## config.mk

```make
export PLATFORM = asap7
export DESIGN_NAME = nn_mem_loader
export DESIGN_NICKNAME = d
export VERILOG_FILES = /design/src/rtl/nn_mem_pkg.sv /design/src/rtl/nn_bank_picker.sv /design/src/rtl/nn_mem_loader.sv
export SDC_FILE = /design/constraint.sdc
export NUM_CORES = 1
export LEC_CHECK = 0
export ABC_AREA = 1
export BUFFER_PORTS_ARGS = -buffer_cell BUFx2_ASAP7_75t_R
export CAP_MARGIN = 20
export CORE_MARGIN = 0.75
export CORE_UTILIZATION = 50
export CORNER = BC
export DETAILED_ROUTE_END_ITERATION = 8
export PLACE_DENSITY_LB_ADDON = 0.25
export SYNTH_ARGS = -nofsm -noshare
export SYNTH_HDL_FRONTEND = slang
export SYNTH_SLANG_ARGS = --single-unit
```

## constraint.sdc

```tcl
# times in ps, capacitances in fF
create_clock -name clk -period 196 [get_ports clk]
set_input_delay 9.8 -clock clk [delete_from_list [all_inputs] [get_ports clk]]
set_output_delay 9.8 -clock clk [all_outputs]
set_load 2 [all_outputs]
```

## src/rtl/nn_mem_pkg.sv

```systemverilog
// Shared types and default geometry for the neural-net memory loader.
package nn_mem_pkg;

  // Default geometry of mem_sys as seen by the loader.
  localparam int DEF_W_ADDR_LEN = 20;
  localparam int DEF_X_ADDR_LEN = 10;
  localparam int DEF_DATA_LEN   = 1;
  localparam int DEF_W_SEL_LEN  = 2;
  localparam int DEF_X_SEL_LEN  = 2;
  localparam int DEF_W_DEPTH    = 300;
  localparam int DEF_X_DEPTH    = 8;

  // Number of weight banks addressed by a W_SEL_LEN-bit select.
  function automatic int num_w_banks(input int sel_len);
    return 2 ** sel_len;
  endfunction

  function automatic int max_int(input int a, input int b);
    return (a > b) ? a : b;
  endfunction

  // Loader FSM encoding; also visible on the state_dbg port.
  typedef enum logic [1:0] {
    ST_IDLE   = 2'd0,
    ST_LOAD_W = 2'd1,
    ST_LOAD_X = 2'd2,
    ST_FIN    = 2'd3
  } state_t;

endpackage

```

## src/rtl/nn_bank_picker.sv

```systemverilog
// Finds the next weight bank to load: the lowest set bit of mask that lies
// above cur, or the lowest set bit anywhere when from_zero is high.
module nn_bank_picker
  import nn_mem_pkg::*;
#(
  parameter int W_SEL_LEN = DEF_W_SEL_LEN
) (
  input  logic [2**W_SEL_LEN-1:0] mask,
  input  logic [W_SEL_LEN-1:0]    cur,
  input  logic                    from_zero,
  output logic [W_SEL_LEN-1:0]    bank,
  output logic                    none_left
);

  localparam int NUM = 2 ** W_SEL_LEN;

  logic [NUM-1:0] elig;

  // Qualify candidate banks, then pick the lowest qualified index.
  always_comb begin
    elig = '0;
    for (int i = 0; i < NUM; i++) begin
      elig[i] = mask[i] & (from_zero | (i > int'(cur)));
    end
    bank = '0;
    for (int i = NUM - 1; i >= 0; i--) begin
      if (elig[i]) bank = W_SEL_LEN'(i);
    end
  end

  assign none_left = ~|elig;

endmodule

```

## src/rtl/nn_mem_loader.sv

```systemverilog
// Streams weight and input words from a valid/ready source into the
// mem_sys write ports. Weight banks selected by w_mask are filled in
// ascending order, then one input bank is filled, then done pulses.
//
// Handshake: a word transfers (a "beat") on a rising edge where in_valid
// and in_ready are both high. in_ready depends only on the FSM state, never
// on in_valid. Each beat produces exactly one registered write on the
// following cycle; a beat in the same cycle as an accepted abort is dropped.
module nn_mem_loader
  import nn_mem_pkg::*;
#(
  parameter int W_ADDR_LEN = DEF_W_ADDR_LEN,
  parameter int X_ADDR_LEN = DEF_X_ADDR_LEN,
  parameter int DATA_LEN   = DEF_DATA_LEN,
  parameter int W_SEL_LEN  = DEF_W_SEL_LEN,
  parameter int X_SEL_LEN  = DEF_X_SEL_LEN,
  parameter int W_DEPTH    = DEF_W_DEPTH,
  parameter int X_DEPTH    = DEF_X_DEPTH
) (
  input  logic                    clk,
  input  logic                    rst,
  input  logic                    start,
  input  logic [2**W_SEL_LEN-1:0] w_mask,
  input  logic [X_SEL_LEN-1:0]    x_bank,
  input  logic                    abort,
  input  logic                    in_valid,
  input  logic [DATA_LEN-1:0]     in_data,
  output logic                    in_ready,
  output logic                    w_wq,
  output logic [W_SEL_LEN-1:0]    w_sel,
  output logic [W_ADDR_LEN-1:0]   w_addr,
  output logic                    x_wq,
  output logic [X_SEL_LEN-1:0]    x_sel,
  output logic [X_ADDR_LEN-1:0]   x_addr,
  output logic [DATA_LEN-1:0]     wx_write,
  output logic                    load_ctrl,
  output logic                    done,
  output logic                    aborted,
  output logic [1:0]              state_dbg
);

  localparam int NUM_W_BANKS = num_w_banks(W_SEL_LEN);
  localparam int CNT_LEN     = max_int(W_ADDR_LEN, X_ADDR_LEN);
  localparam logic [CNT_LEN-1:0] W_LAST = CNT_LEN'(W_DEPTH - 1);
  localparam logic [CNT_LEN-1:0] X_LAST = CNT_LEN'(X_DEPTH - 1);

  state_t                  state_q, state_d;
  logic [CNT_LEN-1:0]      cnt_q;
  logic [W_SEL_LEN-1:0]    bank_q;
  logic [NUM_W_BANKS-1:0]  mask_q;
  logic [X_SEL_LEN-1:0]    x_bank_q;

  logic                    beat;
  logic                    w_last;
  logic                    x_last;
  logic [NUM_W_BANKS-1:0]  pick_mask;
  logic                    pick_from_zero;
  logic [W_SEL_LEN-1:0]    pick_bank;
  logic                    pick_none;

  assign beat   = in_valid & in_ready;
  assign w_last = (cnt_q == W_LAST);
  assign x_last = (cnt_q == X_LAST);

  // In IDLE look at the fresh request for the first bank; while loading,
  // search the remaining mask above the bank being written.
  always_comb begin
    if (state_q == ST_IDLE) begin
      pick_mask      = w_mask;
      pick_from_zero = 1'b1;
    end else begin
      pick_mask      = mask_q;
      pick_from_zero = 1'b0;
    end
  end

  nn_bank_picker #(
    .W_SEL_LEN (W_SEL_LEN)
  ) u_bank_picker (
    .mask      (pick_mask),
    .cur       (bank_q),
    .from_zero (pick_from_zero),
    .bank      (pick_bank),
    .none_left (pick_none)
  );

  // FSM state register.
  always_ff @(posedge clk or negedge rst) begin
    if (!rst) state_q <= ST_IDLE;
    else      state_q <= state_d;
  end

  // FSM next-state logic; abort overrides progress in every busy state.
  always_comb begin
    state_d = state_q;
    case (state_q)
      ST_IDLE: begin
        if (start) state_d = pick_none ? ST_LOAD_X : ST_LOAD_W;
      end
      ST_LOAD_W: begin
        if (abort)                            state_d = ST_IDLE;
        else if (beat && w_last && pick_none) state_d = ST_LOAD_X;
      end
      ST_LOAD_X: begin
        if (abort)                 state_d = ST_IDLE;
        else if (beat && x_last)   state_d = ST_FIN;
      end
      ST_FIN:  state_d = ST_IDLE;
      default: state_d = ST_IDLE;
    endcase
  end

  // FSM outputs decoded from the current state.
  always_comb begin
    in_ready  = (state_q == ST_LOAD_W) || (state_q == ST_LOAD_X);
    load_ctrl = (state_q != ST_IDLE);
    done      = (state_q == ST_FIN);
    state_dbg = state_q;
  end

  // Datapath: request capture, address counter, bank walk and registered
  // write port. Select/address/data hold between writes.
  always_ff @(posedge clk or negedge rst) begin
    if (!rst) begin
      cnt_q    <= '0;
      bank_q   <= '0;
      mask_q   <= '0;
      x_bank_q <= '0;
      w_wq     <= 1'b0;
      w_sel    <= '0;
      w_addr   <= '0;
      x_wq     <= 1'b0;
      x_sel    <= '0;
      x_addr   <= '0;
      wx_write <= '0;
      aborted  <= 1'b0;
    end else begin
      w_wq    <= 1'b0;
      x_wq    <= 1'b0;
      aborted <= 1'b0;
      if (state_q == ST_IDLE) begin
        if (start) begin
          mask_q   <= w_mask;
          x_bank_q <= x_bank;
          bank_q   <= pick_bank;
          cnt_q    <= '0;
        end
      end else if (abort) begin
        cnt_q   <= '0;
        mask_q  <= '0;
        aborted <= 1'b1;
      end else if (beat) begin
        wx_write <= in_data;
        if (state_q == ST_LOAD_W) begin
          w_wq   <= 1'b1;
          w_sel  <= bank_q;
          w_addr <= cnt_q[W_ADDR_LEN-1:0];
          if (w_last) begin
            cnt_q          <= '0;
            mask_q[bank_q] <= 1'b0;
            if (!pick_none) bank_q <= pick_bank;
          end else begin
            cnt_q <= cnt_q + 1'b1;
          end
        end else begin
          x_wq   <= 1'b1;
          x_sel  <= x_bank_q;
          x_addr <= cnt_q[X_ADDR_LEN-1:0];
          if (x_last) cnt_q <= '0;
          else        cnt_q <= cnt_q + 1'b1;
        end
      end
    end
  end

endmodule

```

# --- Word-level counts from Yosys, hierarchy flattened ---
# Index checks and enable logic that the tools add are counted.
word_totals:
  wordCells: 110
  register_bits: 68
  output_inout_bits: 43
op_classes:
  n_reduce_logical: 24
  addsub: 1
  order_cmp: 5
  eq_ne: 9
  mux: 45
  bitwise_logic: 13
ops:
  columns: ["operator", "count"]
  rows:
  - ["20-bit two-way mux", 7]
  - ["2-bit two-way mux", 17]
  - ["4-bit two-way mux", 7]
  - ["20-bit by 1-bit adder with 20-bit output, second input constant", 1]
  - ["20-bit by 3-bit equality test with 1-bit output, second input constant", 1]
  - ["20-bit by 9-bit equality test with 1-bit output, second input constant", 1]
  - ["1-bit two-way mux", 12]
  - ["4-bit AND reduction", 3]
  - ["2-bit nonzero test", 5]
  - ["3-bit nonzero test", 3]
  - ["2-bit case mux with 4 select lines", 1]
  - ["3-bit inequality test, second input constant", 2]
  - ["3-bit AND reduction", 2]
  - ["6-bit AND reduction", 1]
  - ["1-bit AND", 5]
  - ["4-bit AND", 1]
  - ["2-bit equality test, second input constant", 2]
  - ["2-bit > comparator, first input constant", 2]
  - ["1-bit logical AND", 4]
  - ["4-bit inverter", 1]
  - ["2-bit AND reduction", 2]
  - ["4-bit OR reduction", 1]
  - ["2-bit by 3-bit < comparator with 1-bit output, second input constant", 1]
  - ["1-bit inverter", 3]
  - ["10 further kinds", 12]

# --- Logic depth before layout (Yosys ltp) ---
# Gate-level depths: netlist of the first run.
depth:
  depth_word: 14
  ltp_mapped: 11
  mapped_depth_nobuf: 9

# --- Hierarchy ---
# A second synthesis of the first run with hierarchy kept.
hier_totals:
  cells_unflattened: 455
  area_unflattened_um2: 60.070
by_module_without_submodules:
  columns: ["mod", "cells_per_inst", "seq_area_each_um2", "area_per_inst_um2", "n_inst"]
  rows:
  - ["nn_mem_loader", 439, 25.777, 58.495, 1]
  - ["nn_bank_picker", 16, 0.000, 1.575, 1]

# --- Worst setup path after synthesis of the first run ---
# Ideal clock, no wire load.
synth_path:
  path_type: "register -> register"
  start: "reg state_q[0], in the netlist state_dbg[0]"
  end: "reg cnt_q[15]"
  stages_incl_launch_ff: 9
  setup_slack_ps: -19.7
  arrival_time_ps: 201.0
  required_time_ps: 181.3
  path_cell_list: "DFFASRHQNx1 BUFx6f AOI21x1 OAI21x1 NAND2x2 NOR2x2 AND2x2 XOR2x2 NOR2x2"
synth_between:
  elab_chain_len: 5
synth_rtl:
  columns: ["element", "line_no", "text"]
  rows:
  - ["start, declared", "nn_mem_loader.sv:47", "state_t state_q, state_d;"]
  - ["start signal, assigned", "nn_mem_loader.sv:90", "else state_q <= state_d;"]
  - ["2-bit by 1-bit equality test with 1-bit output / 2-bit equality test (equally long branches)", "nn_mem_loader.sv:115, nn_mem_loader.sv:154", null]
  - ["20-bit two-way mux / 1-bit logical OR (equally long branches)", "nn_mem_loader.sv:154, nn_mem_loader.sv:115", null]
  - ["20-bit two-way mux / 1-bit AND (equally long branches)", "nn_mem_loader.sv:152, nn_mem_loader.sv:61", null]
  - ["20-bit two-way mux / 3-bit nonzero test (equally long branches)", null, null]
  - ["20-bit two-way mux / 2-bit AND reduction (equally long branches)", null, null]
  - ["end signal, assigned", "nn_mem_loader.sv:163", "cnt_q <= cnt_q + 1'b1;"]
  - ["end signal, assigned", "nn_mem_loader.sv:170", "else cnt_q <= cnt_q + 1'b1;"]
  - ["end, declared", "nn_mem_loader.sv:48", "logic [CNT_LEN-1:0] cnt_q;"]
# Several ways; a longest one is shown, not always the timed one. The select of a mux whose other input is x is not followed.
# A chain may end at the register's enable or synchronous reset.

# --- Worst setup path after layout of the first run ---
layout_path:
  start: "reg state_q[1], in the netlist state_dbg[1]"
  end: "reg state_q[0], in the netlist state_dbg[0]"
layout_between:
  elab_chain_len: 9
layout_rtl:
  columns: ["element", "line_no", "text"]
  rows:
  - ["2-bit zero test", "nn_mem_loader.sv:68, nn_mem_loader.sv:96", null]
  - ["1-bit two-way mux", "nn_mem_loader.sv:68", "if (state_q == ST_IDLE) begin"]
  - ["1-bit bitwise OR", "nn_bank_picker.sv:23", "elig[i] = mask[i] & (from_zero | (i > int'(cur)));"]
  - ["1-bit AND", "nn_bank_picker.sv:23", null]
  - ["4-bit OR reduction", "nn_bank_picker.sv:31", "assign none_left = ~|elig;"]
  - ["1-bit zero test", "nn_bank_picker.sv:31", null]
  - ["1-bit logical AND", "nn_mem_loader.sv:102", "else if (beat && w_last && pick_none) state_d = ST_LOAD_X;"]
  - ["3-bit inequality test (no source line)", null, null]
  - ["3-bit AND reduction (no source line)", null, null]
# Several ways; a longest one is shown, not always the timed one. The select of a mux whose other input is x is not followed.

==> metrics, run 1 <==
Slew @ Worst Pin=around 180 ps; setup ws final=-9.052 ps; Hold Path Class=input port to register; Synth Cell Area=approximately 58 µm²; die width=approximately 12 µm; ratio of cells with drive above 1 in the final layout=0.3409; M4 WL=121 µm; clk buf depth=2; Avg Synthesized Cell Area=between 0.1 and 0.15 µm²; leakage=43.04 nW; Flop pwr share=0.261; post-layout power=0.002268 W; DRC Markers=0; Tcrit/Tclk final=1.046; reg2reg setup slack=-9 ps; Worst EP required=231 ps; Max Fclk=between 4000 and 5000 MHz; CP Launch Type=register; WP data arrival=roughly 240 ps; crit path time final=about 210 ps; Clk pwr share=0.169; later-pin clock latency in the skew report=~47 ps; via count=about 4.4k; CTS buffer count=9; Logic pwr share=0.570; fin util=0.6927; WL final=around 1.2 mm; Slew HR=0.4387; Global Route Usage Sum=0.09858; die height=between 10 and 15 µm; final instance area=between 70 and 80 µm²; port bufs=between 50 and 60; root buf cell=BUFx4; Initial DRC Count=about 120; DP Area=~73 µm²; Post-DRT Antenna Nets=0; CTS HTree Levels=3; wire length of the first global-routing pass=about 1.9 mm; power per cell area=between 20000 and 30000 mW/mm²; most frequent cells in the layout=83 x INVx1, 75 x BUFx3, 69 x BUFx2; worst hold start=abort; final setup fails=23; final hold viol count=0; WL M3=about 560 µm; Max Cap Viol=0; P_sw=approximately 0.00097 W; DP HPWL=860.7 µm; Worst Path Max Fanout=7; GPL Wtd Cong=about 0.58; crit end category=register; Core ar.=113.2 µm²; Ys Warns=1; failing checks=setup timing; Reg clk slew, reported paths=roughly 18 ps; hold path depth=4; Routed WL per cell=roughly 1.6 µm; Pins Over Slew Limit=0; Int Pwr=0.001302 W; FF-to-FF path depth=10; global route overflow=0; largest net degree at the start of global routing=about 70; CP startpoint=state_dbg[1]; IO Count=between 50 and 60; CTS tree=done; CP Class=register to register; commonest non-fill, non-tap cell in the layout=INVx1; Post-Syn Instances=roughly 440; worst clock skew=approximately 3 ps; worst r2r src=state_dbg[1]; status=finished with violations; vias per cell=a little under 6; Diodes inserted=0; Layout Area Growth over Synthesis=34.57%; main flop type after synthesis=DFFASRHQNx1; worst hold slack=~1.7 ps; area of the die=151.1 µm²; Pre-antenna DRT Iters=4; vias in the first global route=just over 4k; post-synthesis sequential area ratio=0.4360; Max rail drop VDD=14.34 mV; post-synth cell types=26; Switching Share=0.4261; RSZ-0062 raised after global routing=true; asr flop ratio synth=1.000; Starting Density=0.5148; synthesis-stage register bit count=between 60 and 70; final setup TNS=-118.1 ps; clk sinks=67; Rows=39; M2 WL=between 400 and 500 µm; Nets=670
-- worst paths after layout --
check	endpoint
min	wx_write
max reg2reg	state_dbg[0]
max	state_dbg[0]
min reg2reg	mask_q[3]
max in group asynchronous	state_dbg[1]
min in group asynchronous	mask_q[2]
-- state kept, by name, summed over array words and instances (netlist names), 2 cells and up --
signal / cells
x_bank_q: 2
bank_q: 2
x_sel: 2
cnt_q: 20
w_addr: 20
x_addr: 10
state_dbg: 2
mask_q: 3
w_sel: 2
-- critical path: stages (launching register included) --
cell and delay, ps:
DFFASRHQNx1 58, NAND2x2 18, BUFx6f 18, BUFx6f 14, AOI21x1 8, NAND2x1 11
INVx1 11, NAND2x1 19, OAI21x1 13, BUFx3 16, OAI21x1 5
-- through the flow --
stage | setup slack, ps | std cells
after floorplan | -13.80 | 503
after global placement | -8.615 | 691
after detailed placement | -9.679 | 691
after CTS | -9.840 | 737
after global routing | -16.04 | 741
final | -9.052 | 741
-- power by group through the flow --
stage	clock network (W)	registers, W	logic [W]
4_1_cts	0.000386	0.000593	0.00128
2_1_floorplan	0	0.000593	0.000816
6_report	0.000383	0.000593	0.00129
3_5_place_dp	0	0.000603	0.00115
3_3_place_gp	0	0.000602	0.00114
5_1_grt	0.000404	0.000599	0.00135
-- layout make-up --
cell class              count  area (µm²)
clock buffers              11       1.327
flip-flops and latches     67       25.40
well taps                  78       2.274
fillers                   563       34.77
repair buffers            158       13.63
multi-input cells         267       28.47
tie cells                  67       2.931
inverters                  88       3.922
clock inverters             5      0.4228
-- cell usage after synthesis, drive strengths merged, types with 2 or more instances --
library cell | n | area (µm²)
NOR2 | 77 | 7.028
OAI21 | 16 | 1.866
OA21 | 2 | 0.2041
DFFASRHQN | 67 | 25.40
AOI22 | 2 | 0.2916
OA211 | 3 | 0.3499
NOR3 | 11 | 1.764
INV | 88 | 3.878
BUF | 15 | 1.618
AND2 | 8 | 0.6998
NAND2 | 44 | 3.966
AND4 | 4 | 0.4082
AND3 | 20 | 1.750
AOI21 | 13 | 1.516
XOR2 | 10 | 1.618
AO21 | 42 | 3.674
NAND3 | 12 | 1.925
-- cell families after synthesis --
family / Yosys count / synth area share
xor+xnor: 11 / 0.03054
compound gates: 78 / 0.1357
other cells: 1 / 0.0007509
simple gates: 177 / 0.3026
buf+inv: 103 / 0.09437
flops: 67 / 0.4360
-- timing repair --
action | 4_1_cts | 5_1_grt
hold buffers | 15 | 1
endpoints found under the hold margin | 73 | 4
endpoints found under the setup margin | 47 | 50
resized for setup | 18 | 3
pin swaps | 29 | 15
setup buffers | 13 | 4
gates cloned | 2 | 0
-- layer usage --
metal / track usage / share of wire
M3: 0.1912 / 0.48
M5: 0.03306 / 0.029
M4: 0.02687 / 0.10
M2: 0.2344 / 0.38
M6: 0 / 0
M7: 0 / 0
Power figures use the tool's default switching activity.
==> inputs of run 2 (changes only) <==
--- a/config.mk
+++ b/config.mk
@@ -13,6 +13,7 @@
 export CORNER = BC
 export DETAILED_ROUTE_END_ITERATION = 8
 export PLACE_DENSITY_LB_ADDON = 0.25
+export SKIP_CTS_REPAIR_TIMING = 1
 export SYNTH_ARGS = -nofsm -noshare
 export SYNTH_HDL_FRONTEND = slang
 export SYNTH_SLANG_ARGS = --single-unit
==> metrics, run 2 (synthesis gave the netlist of run 1 again) <==
status=finished with violations; failing checks=setup timing; CP Launch Type=register; RSZ-0062 raised after global routing=true; Max rail drop VDD=around 14 mV; Worst path most repeated cell=AOI21x1; Hold Path Class=input port to register; Slew HR=0.4317; Layout Area Growth over Synthesis=31.36%; fin util=0.6762; crit end category=register; setup ws final=-12.47 ps; Core ar.=roughly 110 µm²; power per cell area=28410 mW/mm²; worst hold start=w_mask[1]; port bufs=54; largest net degree at the start of global routing=about 70; CP max stage delay=58 ps; Routed WL per cell=about 1.5 µm; Max Fclk=~4800 MHz; ratio of cells with drive above 1 in the final layout=0.3149; final hold viol count=0; Post-DRT Antenna Nets=0; Worst Path Max Fanout=7; later-pin clock latency in the skew report=47 ps; DP HPWL=around 860 µm; Starting Density=0.5148; CTS tree=done; Diodes inserted=0; largest registers=cnt_q: 20 flops, w_addr: 20 flops, x_addr: 10 flops; die width=approximately 12 µm; crit-path cells=BUFx3 > XOR2x2 > NAND2x1 > AOI21x1 > AND3x1 > AOI21x1 > NOR3x1; most frequent cells in the layout=84 x INVx1, 71 x BUFx2, 67 x NOR2x1, 67 x DFFASRHQNx1, 67 x TIEHIx1; area of the die=~150 µm²; final setup fails=24; crit path time final=~210 ps; fillers=slightly below 600; CP top delay family=flip-flops; DRC Markers=0; Global Route Usage Sum=0.09155; Rows=39; Pre-antenna DRT Iters=5; commonest non-fill, non-tap cell in the layout=INVx1; Pins Over Slew Limit=0; vias per cell=between 5 and 6; Slew @ Worst Pin=181.9 ps; CP startpoint=state_dbg[1]; clk buf depth=2; root buf cell=BUFx4; Bufs and invs on worst path=1; CTS HTree Levels=3; die height=12.29 µm; Reg clk slew, reported paths=about 17 ps; GPL Wtd Cong=a little under 0.6; WL final=1.118 mm; vias in the first global route=between 3k and 4k; leakage=approximately 41 nW; Max Cap Viol=0; WP data arrival=242 ps; worst hold slack=around 1.2 ps; CTS buffer count=9; CP Class=register to register; Tcrit/Tclk final=1.064; Initial DRC Count=86; Worst EP required=229 ps; clk sinks=67; worst clock skew=roughly 3.1 ps; via count=between 4k and 5k; global route overflow=0; Nets=approximately 660; wire length of the first global-routing pass=around 1.8 mm; IO Count=55; worst r2r src=state_dbg[1]; CP max stage cell=DFFASRHQNx1
==> run 2: cell count changes in the layout (fill, tap and decap cells not counted), moves of 2 or more <==
cell,change
BUFx3,-10
NOR2x1,+5
NAND2x2,-2
BUFx6f,-4
NAND2x1,+2
NOR2x2,-5
BUFx2,+2
==> run 2: worst reg2reg max path, stage by stage (launching register included) <==
cell	delay, ps
DFFASRHQNx1	58
BUFx3	27
XOR2x2	29
NAND2x1	12
AOI21x1	23
AND3x1	26
AOI21x1	9
NOR3x1	11
==> run 2: where the power goes <==
part,total [W],switching [W],internal (W)
Combinational,0.00120,0.000659,0.000539
Sequential,0.000592,0.0000783,0.000514
Clock,0.000384,0.000202,0.000182
Total,0.00217,0.000939,0.00123
==> run 2: per-layer routing <==
| layer | wire length (µm) | track usage |
|---|---|---|
| M2 | 443 | 0.2250 |
| M3 | 533 | 0.1731 |
| M4 | 109 | 0.02261 |
| M5 | 31 | 0.03113 |
| M6 | 0 | 0 |
| M7 | 0 | 0 |
==> run 2: final cells by class <==
cell class	count	area (µm²)	share of cell area
tie	67	2.931	0.03830
multi-input combinational	267	27.94	0.3651
inverter	88	3.907	0.05107
clock buffer	11	1.327	0.01734
tap	78	2.274	0.02973
sequential	67	25.40	0.3319
timing repair buffer	146	12.32	0.1610
clock inverter	5	0.4228	0.005526
==> run 2: path summary, 6_finish.rpt <==
kind,slack [ps],to,depth (start not counted)
min in group asynchronous,6,wx_write,5
max in group asynchronous,130,state_dbg[1],5
max,-12,cnt_q[16],7
min reg2reg,40,mask_q[3],1
max reg2reg,-12,cnt_q[16],7
min,1,mask_q[1],5
==> run 2: per-stage QoR <==
stage / TNS [ps] / setup slack, ps / cell area [µm²] / power [W] / std cells
after detailed placement: -125.7 / -9.679 / 72.75 / 0.001751 / 691
after CTS: -239.4 / -12.40 / 74.50 / 0.002131 / 707
after global placement: -75.35 / -8.615 / 72.75 / 0.001741 / 691
after floorplan: -131.2 / -13.80 / 61.54 / 0.001409 / 503
final: -167.7 / -12.47 / 76.52 / 0.002174 / 729
after global routing: -435.5 / -19.37 / 76.52 / 0.002250 / 729
==> inputs of run 3 (changes only) <==
--- a/config.mk
+++ b/config.mk
@@ -9,10 +9,11 @@
 export BUFFER_PORTS_ARGS = -buffer_cell BUFx2_ASAP7_75t_R
 export CAP_MARGIN = 20
 export CORE_MARGIN = 0.75
-export CORE_UTILIZATION = 50
+export CORE_UTILIZATION = 45
 export CORNER = BC
 export DETAILED_ROUTE_END_ITERATION = 8
 export PLACE_DENSITY_LB_ADDON = 0.25
+export RECOVER_POWER = 100
 export SKIP_CTS_REPAIR_TIMING = 1
 export SYNTH_ARGS = -nofsm -noshare
 export SYNTH_HDL_FRONTEND = slang
==> metrics, run 3 (synthesis gave the netlist of run 1 again) <==
CTS tree=done; post-layout power=between 0.002 and 0.0025 W; Routed WL per cell=1.513 µm; area of the die=~170 µm²; worst slack at placement=-9.003 ps; largest registers=cnt_q: 20 flops, w_addr: 20 flops, x_addr: 10 flops; CTS buffer count=9; Diodes inserted=0; most frequent cells in the layout=82 x INVx1, 72 x BUFx2, 72 x BUFx3; Inst Count DP=701; port bufs=54; Logic pwr share=0.562; WP data arrival=about 240 ps; wire length of the first global-routing pass=approximately 1.8 mm; worst clock skew=around 3.5 ps; CP startpoint=state_dbg[1]; clk sinks=67; largest net degree at the start of global routing=31; CTS HTree Levels=3; R2R Path End=cnt_q[9]; Min-Delay Endpoint=wx_write; P_sw=approximately 0.00097 W; Initial DRC Count=~120; CP Class=register to register; CP Launch Type=register; multi-input logic area=28.21 µm²; hold path depth=4; Switching Share=0.4201; Pre-antenna DRT Iters=4; Worst EP required=229 ps; via count=4331; vias in the first global route=3975; Int Pwr=roughly 0.0013 W; global route overflow=0; reg2reg setup slack=-9 ps; area taken by flip-flops and latches=between 20 and 30 µm²; status=finished with violations; ratio of cells with drive above 1 in the final layout=0.3368; leakage=between 40 and 50 nW; crit path time final=roughly 210 ps; Core ar.=between 100 and 150 µm²; Max Cap Viol=0; worst r2r src=state_dbg[1]; FF-to-FF path depth=7; final setup fails=26; clk buf depth=2; final hold viol count=0; DP HPWL=roughly 870 µm; Hold Path Class=input port to register; Starting Density=0.4640; failing checks=setup timing; GPL Wtd Cong=approximately 0.6; Layout Area Growth over Synthesis=35.37%; Post-DRT Antenna Nets=0; die height=between 10 and 15 µm; Max Fclk=4875 MHz; Layout Cells excl Fill=approximately 750; Rows=just over 40; Tcrit/Tclk final=1.047; commonest non-fill, non-tap cell in the layout=INVx1; Nets=roughly 670; Slew @ Worst Pin=102.6 ps; Slew HR=0.6793; WL final=1.130 mm; Worst Path Max Fanout=5; RSZ-0062 raised after global routing=true; Max rail drop VDD=8.363 mV; power per cell area=around 30000 mW/mm²; vias per cell=~5.8; crit end category=register; root buf cell=BUFx4; worst hold start=abort; Reg clk slew, reported paths=18 ps; DRC Markers=0; Global Route Usage Sum=0.08581; fillers=between 600 and 700; die width=12.88 µm; later-pin clock latency in the skew report=roughly 47 ps; Flop pwr share=0.258; setup ws final=-9.137 ps; Pins Over Slew Limit=0; IO Count=55; Clk pwr share=0.179
## run 3: worst max-delay path by stage
stage               cells after the start  slack, ps           end
floorplan                               8        -14     cnt_q[15]
finish                                  7         -9      cnt_q[9]
global placement                        7         -6     cnt_q[16]
CTS                                     7        -12      cnt_q[9]
detailed placement                      7         -9     cnt_q[16]
global route                           10        -14  state_dbg[0]
## run 3: stage by stage
step	cell area [µm²]	hold WS (ps)	setup TNS (ps)	utilization
finish	78.85	2.933	-120.5	0.6281
global placement	73.57	17.61	-78.79	0.5861
global route	78.85	2.226	-287.7	0.6281
CTS	75.48	-32.60	-211.3	0.6013
floorplan	61.54	-7.104	-131.2	-
detailed placement	73.57	17.85	-111.6	0.5861
## run 3: critical path, cell delays in order (launching register included)
cell and delay, ps:
DFFASRHQNx1 60, XNOR2x2 28, OAI21x1 13, NAND2x2 23
NOR2x2 20, NAND2x2 14, XOR2x2 21, NOR2x1 8
## run 3: metal layers
metal	global-route usage	routed length, µm
M3	0.1669	548
M2	0.2069	461
M7	0	0
M5	0.03051	32
M6	0	0
M4	0.01774	88
## run 3: area by class of cell
class / instances / share of cell area
inverters: 88 / 0.05011
well taps: 82 / 0.03033
repair buffers: 160 / 0.1783
clock inverters: 4 / 0.004438
clock buffers: 12 / 0.01979
flip-flops and latches: 67 / 0.3221
multi-input cells: 267 / 0.3578
tie cells: 67 / 0.03717
## run 3: power groups by stage
stage / clock network [W] / logic [W] / registers, W
3_5_place_dp: 0 / 0.00114 / 0.000606
2_1_floorplan: 0 / 0.000816 / 0.000593
5_1_grt: 0.000436 / 0.00135 / 0.000601
4_1_cts: 0.000419 / 0.00114 / 0.000595
3_3_place_gp: 0 / 0.00113 / 0.000603
6_report: 0.000413 / 0.00130 / 0.000595
